### config.mk
export PLATFORM = asap7
export DESIGN_NAME = icache_controller_flat
export DESIGN_NICKNAME = d
export VERILOG_FILES = /design/src/rtl/icache_controller_if.sv /design/src/rtl/icache_controller.sv /design/src/flat_wrapper.sv
export SDC_FILE = /design/constraint.sdc
export NUM_CORES = 1
export LEC_CHECK = 0
export BUFFER_PORTS_ARGS = -buffer_cell BUFx4_ASAP7_75t_R
export CORE_MARGIN = 0.75
export CORE_UTILIZATION = 47
export CORNER = TC
export CTS_CLUSTER_SIZE = 8
export DETAILED_ROUTE_END_ITERATION = 8
export MAX_ROUTING_LAYER = M5
export PLACE_DENSITY = 0.68
export REMOVE_ABC_BUFFERS = 1
export SLEW_MARGIN = 0
export SYNTH_ARGS = -nofsm -noshare
export SYNTH_HDL_FRONTEND = slang
export SYNTH_SLANG_ARGS = --single-unit
### constraint.sdc
# times in ps, capacitances in fF
create_clock -name CLK -period 284 [get_ports CLK]
set_clock_uncertainty 20 [all_clocks]
set_input_delay 42.6 -clock CLK [delete_from_list [all_inputs] [get_ports CLK]]
set_output_delay 42.6 -clock CLK [all_outputs]
set_load 10 [all_outputs]
### src/rtl/icache_controller_if.sv
// Bus bundle for the instruction cache. It groups the fetch-side signals
// (pc_address, instruction, busywait) and the memory-side signals
// (mem_read, mem_address, mem_readdata, mem_busywait).
//   slave  : the cache's view. It takes the fetch address and the memory
//            response, and drives the instruction, the stall and the
//            memory request.
//   master : the environment's view (PC plus instruction memory).
interface icache_controller_if #(
  parameter int ADDR_W = 10
);
  logic [ADDR_W-1:0] pc_address;
  logic [31:0]       instruction;
  logic              busywait;
  logic              mem_read;
  logic [ADDR_W-5:0] mem_address;
  logic [127:0]      mem_readdata;
  logic              mem_busywait;

  modport master (
    output pc_address,
    output mem_readdata,
    output mem_busywait,
    input  instruction,
    input  busywait,
    input  mem_read,
    input  mem_address
  );

  modport slave (
    input  pc_address,
    input  mem_readdata,
    input  mem_busywait,
    output instruction,
    output busywait,
    output mem_read,
    output mem_address
  );
endinterface

### src/rtl/icache_controller.sv
// Direct-mapped, read-only instruction cache. It sits between the PC and a
// block-oriented instruction memory that returns 16-byte (4-word) blocks.
//
// Ports:
//   CLK        : system clock; all state updates on the rising edge.
//   RESET      : asynchronous, active-low reset. It clears the valid bits and
//                the FSM, and forces busywait and mem_read low.
//   bus        : icache_controller_if.slave
//                pc_address / instruction / busywait connect to the PC;
//                mem_read / mem_address / mem_readdata / mem_busywait
//                connect to the instruction memory.
//   hit_count, miss_count : present only when ICACHE_STATS_EN is defined.
//
// Optional feature macro: ICACHE_STATS_EN (adds the hit/miss counters).
//
// State  | meaning
// -------+-------------------------------------------------------------
// IDLE   | serving hits combinationally; a miss stalls the PC and requests a fill
// MEM_READ | block request outstanding; wait for mem_busywait to fall
module icache_controller #(
  parameter int ADDR_W  = 10,
  parameter int INDEX_W = 3
) (
  input  logic                CLK,
  input  logic                RESET,
  icache_controller_if.slave  bus
`ifdef ICACHE_STATS_EN
  ,
  output logic [31:0]         hit_count,
  output logic [31:0]         miss_count
`endif
);

  localparam int TAG_W  = ADDR_W - 4 - INDEX_W;
  localparam int NLINES = 1 << INDEX_W;

  typedef enum logic {
    S_IDLE,
    S_MEM_READ
  } state_t;

  state_t r_state;
  state_t w_state_nxt;

  // Set once the memory's sampling edge has passed. mem_busywait is not
  // meaningful until then.
  logic r_sampled;

  logic [NLINES-1:0] r_valid;
  logic [TAG_W-1:0]  r_tag  [NLINES];
  logic [127:0]      r_data [NLINES];

  logic [INDEX_W-1:0] w_index;
  logic [TAG_W-1:0]   w_tag;
  logic [1:0]         w_word;
  logic [1:0]         w_unused_offset;
  logic [127:0]       w_line;
  logic               w_hit;
  logic               w_fill;
  logic               w_busywait;
  logic               w_mem_read;

  assign w_unused_offset = bus.pc_address[1:0];
  assign w_word          = bus.pc_address[3:2];
  assign w_index         = bus.pc_address[3+INDEX_W:4];
  assign w_tag           = bus.pc_address[ADDR_W-1:4+INDEX_W];

  assign w_line = r_data[w_index];
  assign w_hit  = r_valid[w_index] && (r_tag[w_index] == w_tag);

  assign bus.instruction = w_line[{w_word, 5'b00000} +: 32];
  assign bus.mem_address = bus.pc_address[ADDR_W-1:4];

  // Gate the outputs with RESET so they drop as soon as reset asserts. This
  // matters for busywait: with every line invalid, IDLE would otherwise
  // report a miss.
  assign bus.busywait = w_busywait & RESET;
  assign bus.mem_read = w_mem_read & RESET;

  always_ff @(posedge CLK or negedge RESET) begin
    if (!RESET) begin
      r_state   <= S_IDLE;
      r_sampled <= 1'b0;
      r_valid   <= '0;
    end else begin
      r_state   <= w_state_nxt;
      // Low on the IDLE->MEM_READ edge, high from the first MEM_READ edge on.
      r_sampled <= (r_state == S_MEM_READ);
      if (w_fill) begin
        r_valid[w_index] <= 1'b1;
      end
    end
  end

  // Tags and data are not reset. Only the valid bits carry meaning after
  // reset. While reset is held the FSM stays in IDLE, so w_fill stays low
  // and a fill that was in progress is dropped.
  always_ff @(posedge CLK) begin
    if (w_fill) begin
      r_tag[w_index]  <= w_tag;
      r_data[w_index] <= bus.mem_readdata;
    end
  end

  always_comb begin
    w_state_nxt = r_state;
    w_busywait  = 1'b0;
    w_mem_read  = 1'b0;
    w_fill      = 1'b0;
    case (r_state)
      S_IDLE: begin
        w_busywait = !w_hit;
        if (!w_hit) begin
          w_state_nxt = S_MEM_READ;
        end
      end
      S_MEM_READ: begin
        w_busywait = 1'b1;
        w_mem_read = 1'b1;
        if (r_sampled && !bus.mem_busywait) begin
          w_fill      = 1'b1;
          w_state_nxt = S_IDLE;
        end
      end
    endcase
  end

`ifdef ICACHE_STATS_EN
  logic [31:0] r_hit_count;
  logic [31:0] r_miss_count;

  always_ff @(posedge CLK or negedge RESET) begin
    if (!RESET) begin
      r_hit_count  <= '0;
      r_miss_count <= '0;
    end else if (r_state == S_IDLE) begin
      if (w_hit) begin
        r_hit_count <= r_hit_count + 32'd1;
      end else begin
        r_miss_count <= r_miss_count + 32'd1;
      end
    end
  end

  assign hit_count  = r_hit_count;
  assign miss_count = r_miss_count;
`endif

endmodule
### src/flat_wrapper.sv
// flat-port wrapper written by rule: the top's interface ports become plain ports
module icache_controller_flat 
#(
  parameter int ADDR_W  = 10,
  parameter int INDEX_W = 3
)
  (CLK, RESET, bus_pc_address, bus_mem_readdata, bus_mem_busywait, bus_instruction, bus_busywait, bus_mem_read, bus_mem_address);
  icache_controller_if #(.ADDR_W(ADDR_W)) bus_i ();
  input  logic CLK;
  input  logic RESET;
  input wire logic [$bits(bus_i.pc_address)-1:0] bus_pc_address;
  input wire logic [$bits(bus_i.mem_readdata)-1:0] bus_mem_readdata;
  input wire logic [$bits(bus_i.mem_busywait)-1:0] bus_mem_busywait;
  output wire logic [$bits(bus_i.instruction)-1:0] bus_instruction;
  output wire logic [$bits(bus_i.busywait)-1:0] bus_busywait;
  output wire logic [$bits(bus_i.mem_read)-1:0] bus_mem_read;
  output wire logic [$bits(bus_i.mem_address)-1:0] bus_mem_address;
  assign bus_i.pc_address = bus_pc_address;
  assign bus_i.mem_readdata = bus_mem_readdata;
  assign bus_i.mem_busywait = bus_mem_busywait;
  assign bus_instruction = bus_i.instruction;
  assign bus_busywait = bus_i.busywait;
  assign bus_mem_read = bus_i.mem_read;
  assign bus_mem_address = bus_i.mem_address;
  icache_controller #(.ADDR_W(ADDR_W), .INDEX_W(INDEX_W)) u_core (.CLK(CLK), .RESET(RESET), .bus(bus_i));
endmodule
==> results of run 1 <==
-- metrics by stage --
step | std cells | hold WS (ps)
floorplan | 4490 | 1.44
global placement | 5823 | 27.0
CTS | 6768 | 0.103
detailed placement | 5823 | 27.0
finish | 6813 | 10.9
global route | 6813 | 1.85
-- cell families (layout without fill, tap and decap cells) --
kind of cell / count (synthesis) / after routing / synth area share
and+or+nand+nor: 1449 / 1450 / 0.192
DFF: 1058 / 1058 / 0.463
other: 1 / 10 / 0.0000655
AOI/OAI and AO/OA: 1853 / 1853 / 0.287
buffers and inverters: 530 / 2092 / 0.0579
xor gates and xnor gates: 2 / 2 / 0.000480
-- critical path: cells and delay by family (launching register included) --
family / cells / cell delay (ps)
simple gates: 2 / 34
compound gates: 4 / 130
flops: 1 / 55
buf+inv: 1 / 29
-- metal layers --
metal,global-route usage,vias to the layer above,share of wire
M1,-,19900,-
M6,-,0,0
M3,0.331,4698,0.48
M5,0.0306,0,0.026
M2,0.386,30700,0.34
M4,0.0453,530,0.15
M7,-,-,0
-- power by group through the flow --
stage	registers, mW	clock network [mW]	logic, mW
after floorplan	9.15	0	4.22
after global placement	9.24	0	5.56
after detailed placement	9.24	0	5.61
after CTS	9.31	5.82	6.34
after global routing	9.51	6.00	6.90
final	9.42	5.84	6.67
-- cell usage after synthesis (all sizes together) --
cell type / instances / area share
AOI21: 7 / 0.0012
AOI211: 2 / 0.00052
XOR2: 2 / 0.00048
OA33: 12 / 0.0026
OR5: 4 / 0.00070
AO32: 28 / 0.0049
BUF: 412 / 0.050
OA222: 39 / 0.010
AO221: 47 / 0.010
NOR3: 1 / 0.00024
AOI22: 3 / 0.00065
AO22: 5 / 0.00098
OR4: 18 / 0.0027
AND4: 1 / 0.00015
OAI21: 29 / 0.0051
AOI221: 4 / 0.0012
INV: 118 / 0.0079
TIEHI: 1 / 0.000065
DFFHQN: 1048 / 0.46
AND3: 5 / 0.00065
OA31: 2 / 0.00065
OA22: 124 / 0.027
AO21: 1222 / 0.16
NAND2: 101 / 0.014
NOR2: 999 / 0.13
OA21: 81 / 0.012
OR3: 47 / 0.0062
OR2: 14 / 0.0020
OAI22: 130 / 0.028
OA211: 118 / 0.021
AND2: 259 / 0.034
DFFASRHQN: 10 / 0.0057
-- worst max-delay path by stage --
| stage | start | endpoint | slack (ps) | cells past startpoint |
|---|---|---|---|---|
| 2_1_floorplan | bus_pc_address[6] | u_core.r_data[5][15] | -937 | 5 |
| 3_3_place_gp | bus_pc_address[5] | bus_instruction[8] | -134 | 10 |
| 3_5_place_dp | bus_pc_address[5] | bus_instruction[8] | -134 | 11 |
| 4_1_cts | u_core.r_data[7][81] | bus_instruction[17] | -161 | 7 |
| 5_1_grt | u_core.r_data[7][81] | bus_instruction[17] | -165 | 7 |
| 6_report | u_core.r_data[7][81] | bus_instruction[17] | -154 | 7 |
-- timing repair --
item | CTS | global route
gates resized for setup | 909 | 412
setup buffers | 84 | 44
pin swaps | 90 | 36
setup endpoints to repair | 919 | 1087
hold buffers | 561 | 0
hold endpoints to repair | 1059 | 0
cloned | 129 | 32
-- layout make-up --
cell class              instances  area [µm²]
flip-flops and latches       1058         309
repair buffers               1802         211
tie cells                      10       0.437
multi-input cells            3305         353
clock inverters                13        4.65
inverters                     118        5.31
clock buffers                 159        49.4
fillers                      6207         472
well taps                     348        10.1
-- registers in the layout (all words and copies together) (netlist names) --
signal            flops
u_core.r_valid        8
u_core.r_data      1024
u_core.r_sampled      1
u_core.r_tag         24
u_core.r_state        1
==> flow_metrics.py, run 1 <==
metrics = {
    "outcome": {
        "status": "finished, violations left",
        "violations": "setup timing",
    },
    "detailed_routing": {
        "firstDrtPassIters": 7,
        "m4WireLength_um": 3200,
        "drt-initial-drc-count": 1381,
        "route.m3.wl_um": 10500,
        "drcViolationCount": 0,
        "avgRoutedWirePerCell_um": 3.19,
        "vias": 55800,
        "avgViaCountPerCell": 8.19,
        "routed_wl_um": 21800,
        "wl_m2_um": 7450,
        "postRouteAntennaNets": 0,
    },
    "grt": {
        "grtUsageTotal": 0.212,
        "grt_overflow": 0,
        "grt_max_degree": 35,
        "grt_pass1_wl_um": 30400,
        "grt_pass1_vias": 49000,
    },
    "floorplan": {
        "coreArea_mm2": 0.00141,
        "fp.dieW_um": 39.2,
        "initial_utilization": 0.472,
        "die_y_um": 39.2,
        "dieArea_mm2": 0.00154,
        "rows": 139,
        "pin_count": 181,
    },
    "pwr": {
        "power_switching_mw": 6.09,
        "p_int_mw": 15.8,
        "pwr_density_cell_mw_per_mm2": 23300,
        "clkPwrFrac": 0.266,
        "power_mw": 21.9,
        "p_seq_frac": 0.429,
        "comb_power_share": 0.304,
        "p_sw_frac": 0.278,
        "peakVddDrop_v": 0.0133,
        "p_leak_nw": 983,
    },
    "clocking": {
        "htreeDepth": 4,
        "clk_pin_slew_ps": 10,
        "root_buffer": "BUFx8",
        "clkSinkCount": 1058,
        "clockBufferDepth": 3,
        "numCtsBuffers": 150,
        "cts_tree": "built",
        "clk_latency_ps": 123,
    },
    "layout": {
        "syn_to_final_growth_pct": 41.1,
        "design_area_um2": 943,
        "post-route-util": 0.667,
        "n_antenna_cell": 0,
        "final_cell_mix": "1219 x AO21x1, 1048 x DFFHQNx1, 569 x BUFx2",
        "nets": 6586,
        "final_common_cell": "AO21x1",
        "layout-drive-gt1-share": 0.488,
    },
    "critical_path": {
        "worstPathMaxFanout": 2,
        "cp_cell_sequence": "NAND2x1 -> OA211x2 -> OR2x2 -> AO221x1 -> AO21x1 -> AO32x1 -> BUFx6f",
        "crit_slowest_cell": "DFFHQNx1",
        "worstReg2RegEnd": "u_core.r_data[4][44]",
        "path_class": "register to output pin",
        "r2r_setup_slack_ps": -51,
        "cp.required_ps": 221,
        "endpoint_kind": "output pin",
        "slowest_delay_ps": 55,
        "crit_path_start_kind": "register",
        "r2r_cells": 9,
        "rr_startpoint": "u_core.r_state",
        "worstPathArrival_ps": 376,
    },
    "timing": {
        "fin_ws_ps": -154,
        "setup_viol": 1083,
        "drv_slew": 0,
        "finalCritPeriodShare": 1.54,
        "layout_min_cycle_time_ps": 438,
        "worst_pin_slew_ps": 111,
        "finalHoldViolCount": 0,
        "fmax_ghz": 2.28,
        "max_slew_margin": 0.652,
        "fin_tns_setup_ps": -32219,
        "rsz0062_at_grt": "true",
    },
    "logic_synthesis": {
        "synthCells": 4893,
        "seq_area_frac_synth": 0.463,
        "synth_area_per_cell_um2": 0.137,
        "ys_seq_elements": 1058,
        "synth_area_um2": 668,
        "ys.warnings.count": 1,
        "synth_cell_types": 43,
    },
    "placed_design": {
        "dpl-instance-area_um2": 751,
        "place_congestion": 0.642,
        "dpl.hpwl_um": 12500,
        "preCtsSetupSlack_ps": -134,
        "io_buffers": 178,
    },
    "min_path": {
        "min_path_type": "primary input to register",
        "hp-start": "bus_mem_readdata[69]",
        "hold-path-endpoint": "u_core.r_data[3][69]",
        "whs_path_depth": 6,
    },
    "job": {
        "cap_violations": 0,
    },
}
No activity file was read; power rests on OpenSTA's default activity.
==> run 2, diff against run 1 <==
==> constraint.sdc (replaced) <==
# times in ps, capacitances in fF
create_clock -name CLK -period 284 [get_ports CLK]
set_clock_uncertainty 20 [all_clocks]
set_input_delay 14.2 -clock CLK [delete_from_list [all_inputs] [get_ports CLK]]
set_output_delay 14.2 -clock CLK [all_outputs]
set_load 10 [all_outputs]
==> run 2 against run 1 <==
The flow still finishes with violations (setup timing); final area down 1.8%; first-iteration DRC count shrank 4.6%; die area did not move; sequential share of layout area up 0.61 points; cell count grew 0.46%; wire length fell by 0.11%; worst setup slack better by 34 ps; fmax up 8.3%; via count rose by 0.10%; register-to-register slack lost 20 ps; power fell by 3.5%; sequential power increased by 0.4%; critical endpoint unchanged.
==> flow_metrics.py, run 2 (same netlist as run 1, synthesis figures left out) <==
metrics = {
    "placed_design": {
        "place_congestion": 0.649,
        "dpl.hpwl_um": 12400,
        "preCtsSetupSlack_ps": -84.1,
        "io_buffers": 178,
    },
    "floorplan": {
        "fp.dieW_um": 39.2,
        "initial_utilization": 0.472,
        "die_y_um": 39.2,
        "coreArea_mm2": 0.00141,
        "rows": 139,
        "pin_count": 181,
        "dieArea_mm2": 0.00154,
    },
    "timing": {
        "fmax_ghz": 2.47,
        "finalCritPeriodShare": 1.42,
        "max_slew_margin": 0.646,
        "layout_min_cycle_time_ps": 405,
        "drv_slew": 0,
        "finalHoldViolCount": 0,
        "fin_ws_ps": -121,
        "worst_pin_slew_ps": 113,
        "rsz0062_at_grt": "true",
        "fin_tns_setup_ps": -47329,
        "setup_viol": 1085,
    },
    "min_path": {
        "min_path_type": "primary input to register",
        "whs_path_depth": 8,
        "hp-start": "bus_mem_readdata[94]",
        "hold-path-endpoint": "u_core.r_data[5][94]",
    },
    "clocking": {
        "root_buffer": "BUFx8",
        "cts_tree": "built",
        "clkSinkCount": 1058,
        "clk_latency_ps": 121,
        "clockBufferDepth": 3,
        "clk_pin_slew_ps": 9,
        "htreeDepth": 4,
        "numCtsBuffers": 150,
    },
    "layout": {
        "layout-drive-gt1-share": 0.474,
        "largest_reg_flops": 1024,
        "fillers": 6302,
        "final_cell_mix": "1219 x AO21x1, 1048 x DFFHQNx1, 833 x BUFx2",
        "reg.largest.list": "u_core.r_data: 1024 flops, u_core.r_tag: 24 flops, u_core.r_valid: 8 flops",
        "top_register": "u_core.r_data",
        "nets": 6624,
        "n_antenna_cell": 0,
        "syn_to_final_growth_pct": 38.5,
        "final_common_cell": "AO21x1",
    },
    "critical_path": {
        "rr_startpoint": "u_core.r_state",
        "worstReg2RegEnd": "u_core.r_data[3][120]",
        "cp.required_ps": 250,
        "worstPathMaxFanout": 2,
        "crit_path_start_kind": "register",
        "r2r_setup_slack_ps": -71,
        "worstPathArrival_ps": 370,
        "endpoint_kind": "output pin",
        "path_class": "register to output pin",
        "r2r_cells": 9,
    },
    "outcome": {
        "status": "finished, violations left",
        "violations": "setup timing",
    },
    "detailed_routing": {
        "avgRoutedWirePerCell_um": 3.18,
        "drt-initial-drc-count": 1317,
        "postRouteAntennaNets": 0,
        "avgViaCountPerCell": 8.16,
        "firstDrtPassIters": 6,
        "routed_wl_um": 21700,
        "drcViolationCount": 0,
        "vias": 55900,
    },
    "pwr": {
        "p_leak_nw": 945,
        "peakVddDrop_v": 0.0143,
        "pwr_density_cell_mw_per_mm2": 22800,
        "power_mw": 21.2,
    },
    "grt": {
        "grt_overflow": 0,
        "grt_max_degree": 41,
        "grt_pass1_vias": 48300,
        "grt_pass1_wl_um": 29600,
        "grtUsageTotal": 0.205,
    },
    "job": {
        "cap_violations": 0,
    },
}
## run 2: cell type report
cell class / count / area [µm²] / share of cell area
timing repair buffer: 1841 / 204 / 0.220
multi-input combinational: 3304 / 345 / 0.373
tie: 10 / 0.437 / 0.000473
tap: 348 / 10.1 / 0.0110
clock inverter: 10 / 2.70 / 0.00291
sequential: 1058 / 309 / 0.334
clock buffer: 155 / 48.8 / 0.0527
inverter: 118 / 5.31 / 0.00573
## run 2: stage by stage
| step | hold slack [ps] | area [µm²] | instances | utilization |
|---|---|---|---|---|
| floorplan | -27.0 | 635 | 4490 | - |
| global placement | -1.65 | 726 | 5559 | 0.513 |
| detailed placement | -1.64 | 726 | 5559 | 0.513 |
| CTS | 0.00612 | 886 | 6716 | 0.626 |
| global route | 2.20 | 926 | 6844 | 0.654 |
| finish | 9.03 | 926 | 6844 | 0.654 |
## run 2: where the power goes
part	switching, mW	total, mW	internal (mW)
combinational	2.21	5.98	3.77
clock	2.03	5.71	3.67
sequential	1.60	9.46	7.87
## run 2: how the worst max path moves through the flow
| stage | startpoint | end | depth (start not counted) |
|---|---|---|---|
| 4_1_cts | u_core.r_data[7][81] | bus_instruction[17] | 7 |
| 3_5_place_dp | bus_pc_address[4] | bus_instruction[2] | 10 |
| 5_1_grt | u_core.r_data[1][98] | bus_instruction[2] | 7 |
| 6_report | u_core.r_data[7][81] | bus_instruction[17] | 7 |
| 2_1_floorplan | bus_pc_address[6] | u_core.r_data[5][15] | 5 |
| 3_3_place_gp | bus_pc_address[4] | bus_instruction[2] | 10 |
## run 2: routing by layer
layer / routed length (µm) / up-vias / track usage
M7: 0 / - / -
M5: 500 / 0 / 0.0276
M4: 3100 / 481 / 0.0398
M2: 7550 / 30800 / 0.379
M1: - / 20000 / -
M6: 0 / 0 / -
M3: 10600 / 4631 / 0.320
## run 2: repair_timing
action,in CTS,in global routing
gates resized for setup,603,486
endpoints found under the setup margin,1025,1082
pin swaps,110,53
hold endpoints to repair,1065,0
setup buffers,83,79
cloned,81,64
hold buffers,830,0
## run 2: worst max-delay path, cell delays in order, from the launching register on
cell and delay (ps):
DFFHQNx1 55, NAND2x1 10, OA211x2 35, OR2x2 24, AO221x1 31, AO21x1 25
AO32x1 40, BUFx6f 29
==> run 3, diff against run 2 <==
==> constraint.sdc (replaced) <==
# times in ps, capacitances in fF
create_clock -name CLK -period 284 [get_ports CLK]
set_clock_uncertainty 20 [all_clocks]
set_input_delay 28.4 -clock CLK [delete_from_list [all_inputs] [get_ports CLK]]
set_output_delay 28.4 -clock CLK [all_outputs]
set_load 10 [all_outputs]
==> run 3 against run 2 <==
The flow still finishes with violations (setup timing); largest power group unchanged; critical path depth stayed put; first-iteration DRC count is 1.4% lower; sequential power hardly changed; clock-buffer cell count is 4 higher; cell count is 0.41% lower; highest routed layer unchanged; non-clock buffer count is 35 lower; final area is 1.2% higher; wire length is 0.52% lower; combinational power is 4.0% higher; die area stayed put; worst hold slack better by 2.9 ps.
==> flow_metrics.py, run 3 (same netlist as run 1, synthesis figures left out) <==
metrics = {
    "outcome": {
        "status": "finished, violations left",
        "violations": "setup timing",
    },
    "timing": {
        "fin_tns_setup_ps": -43372,
        "max_slew_margin": 0.597,
        "fmax_ghz": 2.40,
        "fin_ws_ps": -132,
        "setup_viol": 1088,
        "layout_min_cycle_time_ps": 416,
        "rsz0062_at_grt": "true",
        "finalHoldViolCount": 0,
        "finalCritPeriodShare": 1.46,
        "worst_pin_slew_ps": 129,
        "drv_slew": 0,
    },
    "layout": {
        "n_antenna_cell": 0,
        "final_common_cell": "AO21x1",
        "instances_no_fill": 6816,
        "post-route-util": 0.662,
        "layout-drive-gt1-share": 0.484,
        "fillers": 6233,
        "top_register": "u_core.r_data",
        "nets": 6591,
        "reg.largest.list": "u_core.r_data: 1024 flops, u_core.r_tag: 24 flops, u_core.r_valid: 8 flops",
        "syn_to_final_growth_pct": 40.1,
        "largest_reg_flops": 1024,
        "final_cell_mix": "1219 x AO21x1, 1048 x DFFHQNx1, 672 x BUFx2",
    },
    "critical_path": {
        "cp_cell_sequence": "AND2x2 -> AO21x1 -> OA222x2 -> OA211x2 -> AO21x1 -> OAI21x1 -> BUFx6f",
        "path_class": "register to output pin",
        "slowest_delay_ps": 53,
        "worstPathArrival_ps": 368,
        "critPathMostFrequentCell": "AO21x1",
        "endpoint_kind": "output pin",
        "cp.required_ps": 236,
        "crit_path_start_kind": "register",
        "worstPathMaxFanout": 2,
        "crit_slowest_cell": "DFFHQNx1",
        "worstSetupStartpoint": "u_core.r_data[3][84]",
        "rr_startpoint": "u_core.r_state",
    },
    "detailed_routing": {
        "postRouteAntennaNets": 0,
        "avgViaCountPerCell": 8.14,
        "routed_wl_um": 21600,
        "vias": 55500,
        "avgRoutedWirePerCell_um": 3.17,
        "drt-initial-drc-count": 1299,
        "drcViolationCount": 0,
        "firstDrtPassIters": 6,
    },
    "placed_design": {
        "place_congestion": 0.640,
        "preCtsSetupSlack_ps": -107,
        "place_inst": 5704,
        "io_buffers": 178,
        "dpl.hpwl_um": 12500,
    },
    "clocking": {
        "cts_tree": "built",
        "htreeDepth": 4,
        "numCtsBuffers": 150,
        "root_buffer": "BUFx8",
        "clkSinkCount": 1058,
        "clk_pin_slew_ps": 10,
        "clk_latency_ps": 124,
        "clockBufferDepth": 3,
    },
    "grt": {
        "grt_pass1_wl_um": 29300,
        "grt_overflow": 0,
        "grt_pass1_vias": 47900,
        "grtUsageTotal": 0.203,
        "grt_max_degree": 33,
    },
    "floorplan": {
        "dieArea_mm2": 0.00154,
        "coreArea_mm2": 0.00141,
        "pin_count": 181,
        "initial_utilization": 0.472,
        "die_y_um": 39.2,
        "fp.dieW_um": 39.2,
        "rows": 139,
    },
    "min_path": {
        "min_path_type": "primary input to register",
        "hp-start": "bus_mem_readdata[8]",
    },
    "pwr": {
        "peakVddDrop_v": 0.0130,
        "pwr_density_cell_mw_per_mm2": 22900,
        "p_leak_nw": 975,
        "power_mw": 21.5,
    },
    "job": {
        "cap_violations": 0,
    },
}
[run 3: layout make-up]
cell class / instances / area, µm² / area share
multi-input combinational: 3306 / 350 / 0.374
sequential: 1058 / 309 / 0.330
timing repair buffer: 1806 / 209 / 0.223
clock buffer: 159 / 49.6 / 0.0530
tap: 348 / 10.1 / 0.0108
inverter: 118 / 5.31 / 0.00567
clock inverter: 11 / 2.26 / 0.00241
tie: 10 / 0.437 / 0.000467
[run 3: worst max-delay path: cells and delay by family, from the launching register on]
kind	cells	cell delay, ps
buffers and inverters	1	29
AND/OR/NAND/NOR	1	25
flip-flops	1	53
AO/OA/AOI/OAI	5	139
[run 3: final timing paths]
check / slack [ps] / cells after the start / endpoint
min in group asynchronous: 29 / 9 / u_core.r_sampled
max reg2reg: -64 / 10 / u_core.r_data[6][12]
min: 12 / 7 / u_core.r_data[7][8]
min reg2reg: 35 / 1 / u_core.r_valid[6]
max: -132 / 7 / bus_instruction[20]
max in group asynchronous: 184 / 9 / u_core.r_valid[7]
[run 3: power breakdown]
group | total (mW) | internal [mW] | switching (mW)
clock | 5.76 | 3.72 | 2.04
combinational | 6.22 | 3.94 | 2.27
sequential | 9.49 | 7.87 | 1.63
[run 3: what timing repair did]
item,CTS,global route
resized for setup,670,525
endpoints found under the setup margin,1004,1086
cloned,84,69
pin swaps,107,42
endpoints found under the hold margin,1061,0
hold buffers,665,0
setup buffers,67,70
[run 3: stage by stage]
step | hold WS (ps) | instance area [µm²]
after global routing | 5.05 | 937
after CTS | 0.392 | 894
after floorplan | -12.8 | 635
after global placement | 13.2 | 740
after detailed placement | 13.4 | 740
final | 11.9 | 937
[run 3: routing by layer]
metal / vias to the layer above / track usage / routed length [µm]
M1: 19900 / - / -
M2: 30500 / 0.372 / 7380
M3: 4545 / 0.320 / 10500
M4: 489 / 0.0401 / 3200
M5: 0 / 0.0262 / 522
M6: 0 / - / 0
M7: - / - / 0
